===== config.mk =====
export PLATFORM = ihp-sg13g2
export DESIGN_NAME = spart_tx_control
export DESIGN_NICKNAME = d
export VERILOG_FILES = /design/src/rtl/spart_pkg.sv /design/src/rtl/spart_bit_timer.sv /design/src/rtl/spart_tx_control.sv
export SDC_FILE = /design/constraint.sdc
export NUM_CORES = 1
export LEC_CHECK = 0
export BUFFER_PORTS_ARGS = -buffer_cell sg13g2_buf_1
export CAP_MARGIN = 20
export CORE_MARGIN = 20
export CORE_UTILIZATION = 40
export CTS_BUF_LIST = sg13g2_buf_16
export CTS_CLUSTER_SIZE = 4
export DETAILED_ROUTE_END_ITERATION = 10
export PLACE_DENSITY = 0.69
export SLEW_MARGIN = 20
export SYNTH_ARGS = -nofsm -noshare
export SYNTH_HDL_FRONTEND = slang
export SYNTH_HIERARCHICAL = 1
export SYNTH_SLANG_ARGS = --single-unit

===== constraint.sdc =====
create_clock -name clk -period 3.35 [get_ports clk]
set_input_delay 0.1675 -clock clk [delete_from_list [all_inputs] [get_ports clk]]
set_output_delay 0.1675 -clock clk [all_outputs]
set_load 0.05 [all_outputs]

===== src/rtl/spart_pkg.sv =====
// Shared SPART definitions: transmit FSM states, register map and default frame geometry.
package spart_pkg;

    typedef enum logic [1:0] {
        StIdle,
        StStart,
        StData,
        StStop
    } tx_state_t;

    localparam logic [1:0] IOADDR_TXDATA = 2'b00;

    localparam int unsigned DEFAULT_DATA_W     = 8;
    localparam int unsigned DEFAULT_OVERSAMPLE = 16;

endpackage


===== src/rtl/spart_bit_timer.sv =====
// Counts baud enables and pulses bit_end on the OVERSAMPLE-th enable after clr.
module spart_bit_timer
    import spart_pkg::*;
#(
    parameter int unsigned OVERSAMPLE = DEFAULT_OVERSAMPLE
) (
    input  logic clk,
    input  logic rst_n,
    input  logic baud,
    input  logic clr,
    output logic bit_end
);

    localparam int unsigned CNT_W = (OVERSAMPLE > 1) ? $clog2(OVERSAMPLE) : 1;
    localparam logic [CNT_W-1:0] LAST_TICK = CNT_W'(OVERSAMPLE - 1);

    logic [CNT_W-1:0] tick_q, tick_d;

    always_comb begin
        bit_end = baud & ~clr & (tick_q == LAST_TICK);
        tick_d  = tick_q;
        if (clr) begin
            tick_d = '0;
        end else if (baud) begin
            tick_d = (tick_q == LAST_TICK) ? '0 : tick_q + CNT_W'(1);
        end
    end

    always_ff @(posedge clk or negedge rst_n) begin
        if (!rst_n) begin
            tick_q <= '0;
        end else begin
            tick_q <= tick_d;
        end
    end

endmodule


===== src/rtl/spart_tx_control.sv =====
// SPART transmitter: one-deep holding buffer feeding an 8N1 serialiser paced by the baud enable.
module spart_tx_control
    import spart_pkg::*;
#(
    parameter int unsigned DATA_W     = DEFAULT_DATA_W,
    parameter int unsigned OVERSAMPLE = DEFAULT_OVERSAMPLE
) (
    input  logic              clk,
    input  logic              rst_n,
    input  logic              baud,
    input  logic              iocs,
    input  logic              iorw,
    input  logic [1:0]        ioaddr,
    input  logic [DATA_W-1:0] data_in,
    output logic              txd,
    output logic              tbr,
    output logic              tx_busy
);

    localparam int unsigned BIT_W = $clog2(DATA_W + 1);
    localparam logic [BIT_W-1:0] LAST_BIT = BIT_W'(DATA_W - 1);

    tx_state_t         state_q, state_d;
    logic [DATA_W-1:0] hold_q, hold_d;
    logic [DATA_W-1:0] shift_q, shift_d;
    logic [BIT_W-1:0]  bit_cnt_q, bit_cnt_d;
    logic              tbr_q, tbr_d;
    logic              txd_q, txd_d;
    logic              busy_q, busy_d;
    logic              wr;
    logic              bit_end;
    logic              load_shift;

    assign wr = iocs & ~iorw & (ioaddr == IOADDR_TXDATA);

    // Timer is held clear while idle so the start bit always counts a full set of enables.
    spart_bit_timer #(
        .OVERSAMPLE (OVERSAMPLE)
    ) u_bit_timer (
        .clk     (clk),
        .rst_n   (rst_n),
        .baud    (baud),
        .clr     (state_q == StIdle),
        .bit_end (bit_end)
    );

    always_ff @(posedge clk or negedge rst_n) begin
        if (!rst_n) begin
            state_q   <= StIdle;
            hold_q    <= '0;
            shift_q   <= '1;
            bit_cnt_q <= '0;
            tbr_q     <= 1'b1;
            txd_q     <= 1'b1;
            busy_q    <= 1'b0;
        end else begin
            state_q   <= state_d;
            hold_q    <= hold_d;
            shift_q   <= shift_d;
            bit_cnt_q <= bit_cnt_d;
            tbr_q     <= tbr_d;
            txd_q     <= txd_d;
            busy_q    <= busy_d;
        end
    end

    always_comb begin
        state_d = state_q;
        unique case (state_q)
            StIdle:  if (!tbr_q) state_d = StStart;
            StStart: if (bit_end) state_d = StData;
            StData:  if (bit_end && (bit_cnt_q == LAST_BIT)) state_d = StStop;
            StStop:  if (bit_end) state_d = tbr_q ? StIdle : StStart;
            default: state_d = StIdle;
        endcase
    end

    // A full buffer is moved to the shifter from idle, or at the stop-bit end for gapless frames.
    assign load_shift = ~tbr_q & ((state_q == StIdle) | ((state_q == StStop) & bit_end));

    always_comb begin
        hold_d    = hold_q;
        tbr_d     = tbr_q;
        shift_d   = shift_q;
        bit_cnt_d = bit_cnt_q;

        if (load_shift) begin
            shift_d = hold_q;
            tbr_d   = 1'b1;
        end else if ((state_q == StData) && bit_end) begin
            shift_d   = DATA_W'({1'b1, shift_q} >> 1);
            bit_cnt_d = bit_cnt_q + BIT_W'(1);
        end

        if ((state_q == StStart) && bit_end) begin
            bit_cnt_d = '0;
        end

        if (wr && tbr_q) begin
            hold_d = data_in;
            tbr_d  = 1'b0;
        end

        unique case (state_d)
            StStart: txd_d = 1'b0;
            StData:  txd_d = shift_d[0];
            default: txd_d = 1'b1;
        endcase
        busy_d = (state_d != StIdle);
    end

    assign txd     = txd_q;
    assign tbr     = tbr_q;
    assign tx_busy = busy_q;

endmodule


# Yosys cells after proc, flatten, opt, wreduce, memory -nomap -nowiden
# Cells that the tools add are included.
word_totals:
  elab_cells: 58
  input_bits: 15
  output_inout_bits: 3
  reg_bits: 29
op_classes:
  n_bitwise: 10
  reduce_logical: 12
  eq_ne: 8
  n_addsub: 2
  n_mux: 17
op_table:
  columns: ["cell", "count"]
  rows:
  - ["$mux W4", 6]
  - ["$mux W8", 2]
  - ["$reduce_bool A2 Y1", 5]
  - ["$add A4 B1 Y4 const B", 2]
  - ["$mux W2", 4]
  - ["$pmux W2 S4", 1]
  - ["$and A1 B1 Y1", 6]
  - ["$eq A2 B2 Y1 const B", 3]
  - ["$eq A2 B1 Y1 const B", 2]
  - ["$eq A4 B3 Y1 const B", 1]
  - ["$eq A4 B4 Y1 const B", 1]
  - ["$logic_and A1 B1 Y1", 4]
  - ["$logic_not A2 Y1", 2]
  - ["$mux W1", 3]
  - ["$not A1 Y1", 3]
  - ["$ne A2 B1 Y1 const B", 1]
  - ["$pmux W1 S2", 1]
  - ["$reduce_and A2 Y1", 1]
  - ["$or A1 B1 Y1", 1]

# Logic depth before layout (Yosys ltp)
# Gate-level depths: netlist of the first run.
logic_depth:
  word_depth: 9
  depth_mapped: 9
  depth_no_buf: 8

# Cells and area by module
# The synthesis of the first run kept the hierarchy.
by_module_without_submodules:
  columns: ["mod", "seq_area_each_um2", "n_inst", "area_per_inst_um2", "cells_each"]
  rows:
  - ["spart_tx_control", 1224.7, 1, 2186.2, 114]
  - ["spart_bit_timer", 196.0, 1, 326.6, 17]

# Worst setup path after synthesis of the first run
# No wires, ideal clock.
synth_path:
  kind: "register to register"
  startpoint: "register state_q[0]"
  endpoint: "register txd_q (netlist: txd)"
  t_arrival_ps: 1212
  path_stages_with_launch: 10
  path_buffers: 2
  slack_ps: 2010
  synth_period_minus_slack_ps: 1340
  path_cell_list: "dfrbpq_1 or2_1 inv_1 nor3_1 buf_8 nand3_1 a21oi_1 buf_4 mux2_1 o21ai_1"
synth_between:
  elab_chain_cells: 9
  elab_cells_between_ends: 22
synth_lines:
  columns: ["item", "line", "rtl"]
  rows:
  - ["start, declared", "spart_tx_control.sv:23", "tx_state_t state_q, state_d;"]
  - ["start signal, assigned", "spart_tx_control.sv:49", "state_q <= StIdle;"]
  - ["start signal, assigned", "spart_tx_control.sv:57", "state_q <= state_d;"]
  - ["$logic_not A2 Y1 (*)", "spart_tx_control.sv:43", ".clr (state_q == StIdle),"]
  - ["$not A1 Y1 (*)", "spart_bit_timer.sv:20", "bit_end = baud & ~clr & (tick_q == LAST_TICK);"]
  - ["$and A1 B1 Y1 (*) (2 in a row)", "spart_bit_timer.sv:20", null]
  - ["net bit_end", "spart_tx_control.sv:31", "logic bit_end;"]
  - ["$logic_and A1 B1 Y1 / $and A1 B1 Y1 (equally long branches)", "spart_tx_control.sv:72, spart_tx_control.sv:79", null]
  - ["$mux W2 / $or A1 B1 Y1 (equally long branches)", "spart_tx_control.sv:72, spart_tx_control.sv:79", null]
  - ["$pmux W2 S4 / $and A1 B1 Y1 (equally long branches)", "spart_tx_control.sv:69, spart_tx_control.sv:79", null]
  - ["$eq A2 B2 Y1, or another cell as far along", "spart_tx_control.sv:104", "unique case (state_d)"]
  - ["$pmux W1 S2 (*)", "spart_tx_control.sv:104", null]
  - ["end signal, assigned", "spart_tx_control.sv:62", "txd_q <= txd_d;"]
  - ["end, declared", "spart_tx_control.sv:28", "logic txd_q, txd_d;"]
# The timed path passes the listed nets; every way through them passes the cells marked *. The select of a mux whose other input is x is not followed.
# A chain may end at the register's enable or synchronous reset.

# Final worst setup path of the first run
layout_path:
  startpoint: "register state_q[0]"
  endpoint: "register shift_q[7]"
layout_between:
  elab_chain_cells: 8
  elab_cells_between_ends: 12
layout_lines:
  columns: ["item", "line", "rtl"]
  rows:
  - ["$logic_not A2 Y1 (*)", "spart_tx_control.sv:43", null]
  - ["$not A1 Y1 (*)", "spart_bit_timer.sv:20", null]
  - ["$and A1 B1 Y1 (*) (2 in a row)", "spart_bit_timer.sv:20", null]
  - ["net bit_end", "spart_tx_control.sv:31", null]
  - ["$and A1 B1 Y1", "spart_tx_control.sv:79", "assign load_shift = ~tbr_q & ((state_q == StIdle) | ((state_q == StStop) & bit_end));"]
  - ["$or A1 B1 Y1", "spart_tx_control.sv:79", null]
  - ["$and A1 B1 Y1", "spart_tx_control.sv:79", null]
  - ["$mux W8 / $reduce_bool A2 Y1 (equally long branches)", null, null]
  - ["end signal, assigned", "spart_tx_control.sv:59", "shift_q <= shift_d;"]
  - ["end, declared", "spart_tx_control.sv:25", "logic [DATA_W-1:0] shift_q, shift_d;"]
# The timed path passes the listed nets; every way through them passes the cells marked *.

==> impl_metrics.yaml, run 1 <==
status:
  outcome: "completed"
global_routing:
  antenna_found_initial: 0
  grt_max_degree: 9
  grt-ovfl-total: 0
  grt_pass1_wl_um: 6080
  grt_pass1_vias: 1022
  grt_use_total_pct: 4.08
min_path:
  holdPathStages: 2
  hold_class: "primary input to flip-flop"
clock_tree:
  cts_inserted_buffers: 9
  cts_setup_buffers: 0
  cts_tree: "done"
  cts_resized: 0
  insertion_delay_ns: 0.16
  postCtsHoldBufs: 0
  clock-sinks: 29
  clkTransAtPathRegs_ns: 0.02
  clock_path_buffers: 2
  cts_root_buffer: "buf_16"
  htree_levels: 3
power_and_ir_drop:
  pwr-share-seq_pct: 49.6
  power.switching_mw: 0.267
  power.density_nw_per_um2: 451
  irDropWorstVdd_mv: 5.09
  leakagePower_nw: 206
  p_clk_share_pct: 37.8
  intPower_mw: 1.11
  swShare_pct: 19.4
  p_comb_share_pct: 12.6
sta:
  min_period_ns: 1.51
  fin_skew_ns: 0.00193
  slew_headroom_pct: 90.4
  post-route-period-util_pct: 44.9
  fin_setup_tns_ns: 0
  final_hold_viol_count: 0
  drv_fanout: 0
  fmax_mhz: 664
  worst_pin_slew_ns: 0.240
  final-max-slew-violation-count: 0
  rsz0062_at_grt: "no"
  finalSetupViolCount: 0
die:
  row_count: 20
  num_tap_cells: 0
  num_io_pins: 18
  die_area_um2: 14200
  start_util_pct: 42.2
  die_w_um: 119
  dieHeight_um: 119
  core_um2: 5950
placement:
  globalplace.congestion: 0.510
  hpwl_um: 2850
  port_buffers: 17
  dpl_cell_area_um2: 2620
critical_path:
  crit_path_start_kind: "flip-flop"
  criticalPathCategory: "flip-flop to flip-flop"
  cp_max_fo: 8
  cp_data_arrival_time_ns: 1.54
  reg2reg_depth: 8
  crit_path_end_kind: "flip-flop"
  critPathRequiredTime_ns: 3.39
drt:
  firstDrtPassIters: 4
  routed-wl-metal4_um: 89
  num_vias: 976
  routed_wl_um: 3760
  wl_metal3_um: 1740
  postRouteAntennaNets: 0
  wl_per_cell_um: 22.9
  vias_per_cell: 5.95
  wl_metal2_um: 1930
  drc: 0
  drt_iter0_drc: 56
synthesis:
  synthFlopType: "dfrbpq_1"
  postSynthCellCount: 131
  synth_top_area_share_pct: 56.5
  synth_compound_area_share_pct: 9.38
  yosys-top-cells-area: "dfrbpq_1, mux2_1, inv_1"
  ys_seq_area_share_pct: 56.5
  synth_common_cells: "dfrbpq_1, inv_1, mux2_1, nor2_1, nand2_1"
  yosysWarnings: 4
  synthSimpleGateAreaFrac_pct: 14.7
  syn_area_per_cell_um2: 19.2
  ys_seq_elements: 29
  synth_top_area_cell: "dfrbpq_1"
  yosysUniqueCellTypes: 24
  synth.most_common_cell: "dfrbpq_1"
  synth_mux_area_share_pct: 8.66
  syn_area_um2: 2510
  synth_xor_xnor_area_share_pct: 3.47
  synth.net_count: 146
  synth_comb_area_leader: "simple AND/OR/NAND/NOR gates"
layout:
  n_fill_cell: 324
  diodes: 0
  post-route-util_pct: 51.1
  finalInstanceArea_um2: 3040
  final_nets: 178
  drive_above_1_share_pct: 6.10
  area_delta_synth_final_pct: 21.1
flow_run:
  maxCapViolations: 0
path summary, 6_finish.rpt:
kind	start	end	slack, ns
max in group asynchronous	rst_n	u_bit_timer/tick_q[2]	2.40
setup reg to reg	state_q[0]	shift_q[7]	1.84
min in group asynchronous	rst_n	hold_q[4]	0.22
setup / recovery	state_q[0]	shift_q[7]	1.84
hold reg to reg	hold_q[5]	shift_q[5]	0.28
hold / removal	data_in[2]	hold_q[2]	0.20
sequential cells by signal, summed over array words and instances (netlist names):
signal	cells
u_bit_timer/tick_q	4
state_q	2
bit_cnt_q	4
hold_q	8
shift_q	8
tx_busy	1
tbr	1
txd	1
per-layer routing:
| metal | GRT usage, % | vias to the layer above | part of all wire, % |
|---|---|---|---|
| Metal5 | 0 | - | 0 |
| Metal4 | 0 | 0 | 2.4 |
| Metal3 | 6.91 | 18 | 46 |
| Metal2 | 9.77 | 426 | 51 |
| Metal1 | - | 532 | - |
critical path, cell delays in order (launching register included):
cell and delay [ns]:
dfrbpq_1 0.26, or2_1 0.13, inv_1 0.08, nor3_1 0.20, nand3_1 0.12, a21oi_1 0.20
buf_1 0.19, or2_1 0.10, and3_1 0.11
cells in the final DEF (no fill, tap or decap), drive strengths merged:
cell type   n
buf        36
dfrbpq     29
inv        20
mux2       12
nor2       10
nand2       8
o21ai       7
a221oi      6
nand3b      4
xor2        4
nand2b      4
a21oi       3
nor2b       3
a22oi       3
or2         2
nand3       2
nand4       2
xnor2       2
a21o        2
nor3        2
and3        2
nor4        1
cells by family after synthesis:
| family | after synthesis |
|---|---|
| AOI/OAI and AO/OA | 21 |
| DFF | 29 |
| buffers and inverters | 23 |
| xor gates and xnor gates | 6 |
| and+or+nand+nor | 40 |
| muxes | 12 |
metrics by stage:
| stage | worst slack, ns | hold WS [ns] | power [mW] | cells |
|---|---|---|---|---|
| 2_1_floorplan | 2.01 | 0.259 | 0.811 | 131 |
| 3_3_place_gp | 1.94 | 0.286 | 0.847 | 152 |
| 3_5_place_dp | 1.87 | 0.279 | 0.858 | 152 |
| 4_1_cts | 1.86 | 0.191 | 1.38 | 164 |
| 5_1_grt | 1.74 | 0.189 | 1.42 | 164 |
| 6_report | 1.84 | 0.202 | 1.37 | 164 |
power by group through the flow:
stage	clock network, mW	logic [mW]	registers, mW
3_3_place_gp	0	0.164	0.683
5_1_grt	0.541	0.192	0.690
6_report	0.519	0.172	0.681
2_1_floorplan	0	0.138	0.673
4_1_cts	0.527	0.175	0.683
3_5_place_dp	0	0.172	0.686
layout make-up:
cell class,instances,area [um^2],share of cell area (%)
flip-flops and latches,29,1420,46.7
multi-input cells,79,909,29.9
clock buffers,9,408,13.4
repair buffers,27,196,6.44
inverters,17,92.5,3.04
clock inverters,3,16.3,0.537
No activity file was read; power rests on OpenSTA's default activity.
==> run 2, diff against run 1 <==
PLACE_DENSITY = 0.71   (was 0.69)
clock period = 1.3 ns   (was 3.35 ns; I/O delays follow)
==> run 2 against run 1 <==
Compared with the run above: total power increased to 2.6 times the previous value; routed wire length is 2.5% higher; global-route usage is 0.066 points lower; cell count grew 4.9%; worst setup slack worse by 1.7 ns; hold slack worse by 0.10 ns; critical path depth unchanged; via count is 1.1% higher; die area unchanged; clock-buffer cell count did not move; highest routed layer unchanged.
==> impl_metrics.yaml, run 2 (synthesis gave the netlist of run 1 again) <==
global_routing:
  grt_max_degree: 9
  grt-ovfl-total: 0
  antenna_found_initial: 0
  grt_pass1_wl_um: 6110
  grt_pass1_vias: 1012
  grt_use_total_pct: 4.02
die:
  die_area_um2: 14200
  num_tap_cells: 0
  core_um2: 5950
  num_io_pins: 18
  die_w_um: 119
  start_util_pct: 42.2
  row_count: 20
  dieHeight_um: 119
clock_tree:
  clock_path_buffers: 2
  clkTransAtPathRegs_ns: 0.02
  cts_tree: "done"
  insertion_delay_ns: 0.15
  cts_root_buffer: "buf_16"
  cts_inserted_buffers: 9
  clock-sinks: 29
  htree_levels: 3
power_and_ir_drop:
  finalPower_mw: 3.56
  power.density_nw_per_um2: 1140
  irDropWorstVdd_mv: 9.28
  leakagePower_nw: 197
drt:
  num_vias: 987
  routed_wl_um: 3850
  firstDrtPassIters: 4
  postRouteAntennaNets: 0
  drt_iter0_drc: 45
  vias_per_cell: 5.74
  drc: 0
  wl_per_cell_um: 22.4
layout:
  post-route-util_pct: 52.7
  drive_above_1_share_pct: 9.88
  final_nets: 186
  mostFrequentLayoutCells: "buf_1, dfrbpq_1, inv_1"
  reg_top3: "hold_q: 8 flops, shift_q: 8 flops"
  area_delta_synth_final_pct: 24.7
  diodes: 0
  mostFrequentLayoutCell: "buf_1"
sta:
  final-max-slew-violation-count: 0
  drv_fanout: 0
  slew_headroom_pct: 90.1
  fin_skew_ns: 0.00233
  final_hold_viol_count: 0
  worst_pin_slew_ns: 0.248
  fmax_mhz: 856
  fin_ws_ns: 0.132
  finalSetupViolCount: 0
  min_period_ns: 1.17
  post-route-period-util_pct: 89.8
critical_path:
  critPathRequiredTime_ns: 1.32
  cp_data_arrival_time_ns: 1.19
  crit_path_start_kind: "flip-flop"
  cp_max_fo: 3
  crit_path_end_kind: "flip-flop"
  criticalPathCategory: "flip-flop to flip-flop"
placement:
  hpwl_um: 3010
  globalplace.congestion: 0.515
  port_buffers: 17
  post-place-ws_ns: 0.0529
flow_run:
  maxCapViolations: 0
min_path:
  hold_class: "primary input to flip-flop"
status:
  outcome: "completed"
==> run 2: changes by cell type in the layout (fill, tap and decap cells not counted), sizes merged <==
cell | previous run | this run
buf | 36 | 44
==> run 2: layer usage <==
metal   global-route usage, %  vias to the layer above  wire length [um]
Metal1                      -                      550                 -
Metal2                   9.94                      422              2060
Metal3                   6.55                       15              1710
Metal5                      0                        -                 0
Metal4                      0                        0                77
==> run 2: layout make-up <==
class / count / area [um^2]
clock buffer: 9 / 408
clock inverter: 3 / 16.3
timing repair buffer: 35 / 276
fill: 328 / 2820
sequential: 29 / 1420
multi-input combinational: 79 / 916
inverter: 17 / 92.5
==> run 2: final timing paths <==
kind                                 start  slack (ns)      endpoint  depth (start not counted)
worst max-delay path            state_q[1]        0.13           txd                          8
worst min-delay path            data_in[6]         0.1     hold_q[6]                          2
worst max register to register  state_q[1]        0.13           txd                          8
worst min register to register   hold_q[4]        0.29    shift_q[4]                          1
max in group asynchronous            rst_n        0.76  bit_cnt_q[0]                          2
min in group asynchronous            rst_n        0.25           txd                          1
==> run 2: per-stage QoR <==
| step | hold slack [ns] | cells | setup TNS, ns | cell area (um^2) |
|---|---|---|---|---|
| 5_1_grt | 0.0932 | 172 | -0.000701 | 3130 |
| 2_1_floorplan | 0.162 | 131 | 0 | 2520 |
| 4_1_cts | 0.0908 | 170 | 0 | 3110 |
| 3_5_place_dp | 0.257 | 158 | 0 | 2690 |
| 6_report | 0.0993 | 172 | 0 | 3130 |
| 3_3_place_gp | 0.255 | 158 | 0 | 2690 |
==> run 2: what timing repair did <==
item,CTS,global route
resized for setup,0,3
setup buffers,0,2
endpoints found under the setup margin,0,12
hold buffers,0,0
==> run 2: report_power, final <==
group | internal [mW] | total [mW] | switching, mW
combinational | 0.226 | 0.474 | 0.248
sequential | 1.63 | 1.75 | 0.119
clock | 1.01 | 1.33 | 0.322
==> run 2: critical path, cell delays in order, from the launching register on <==
cell and delay [ns]:
dfrbpq_1 0.18, or2_1 0.08, inv_1 0.05, nor3_2 0.11, buf_2 0.11, nand3b_1 0.14, mux2_1 0.16, mux2_1 0.12
o21ai_1 0.09
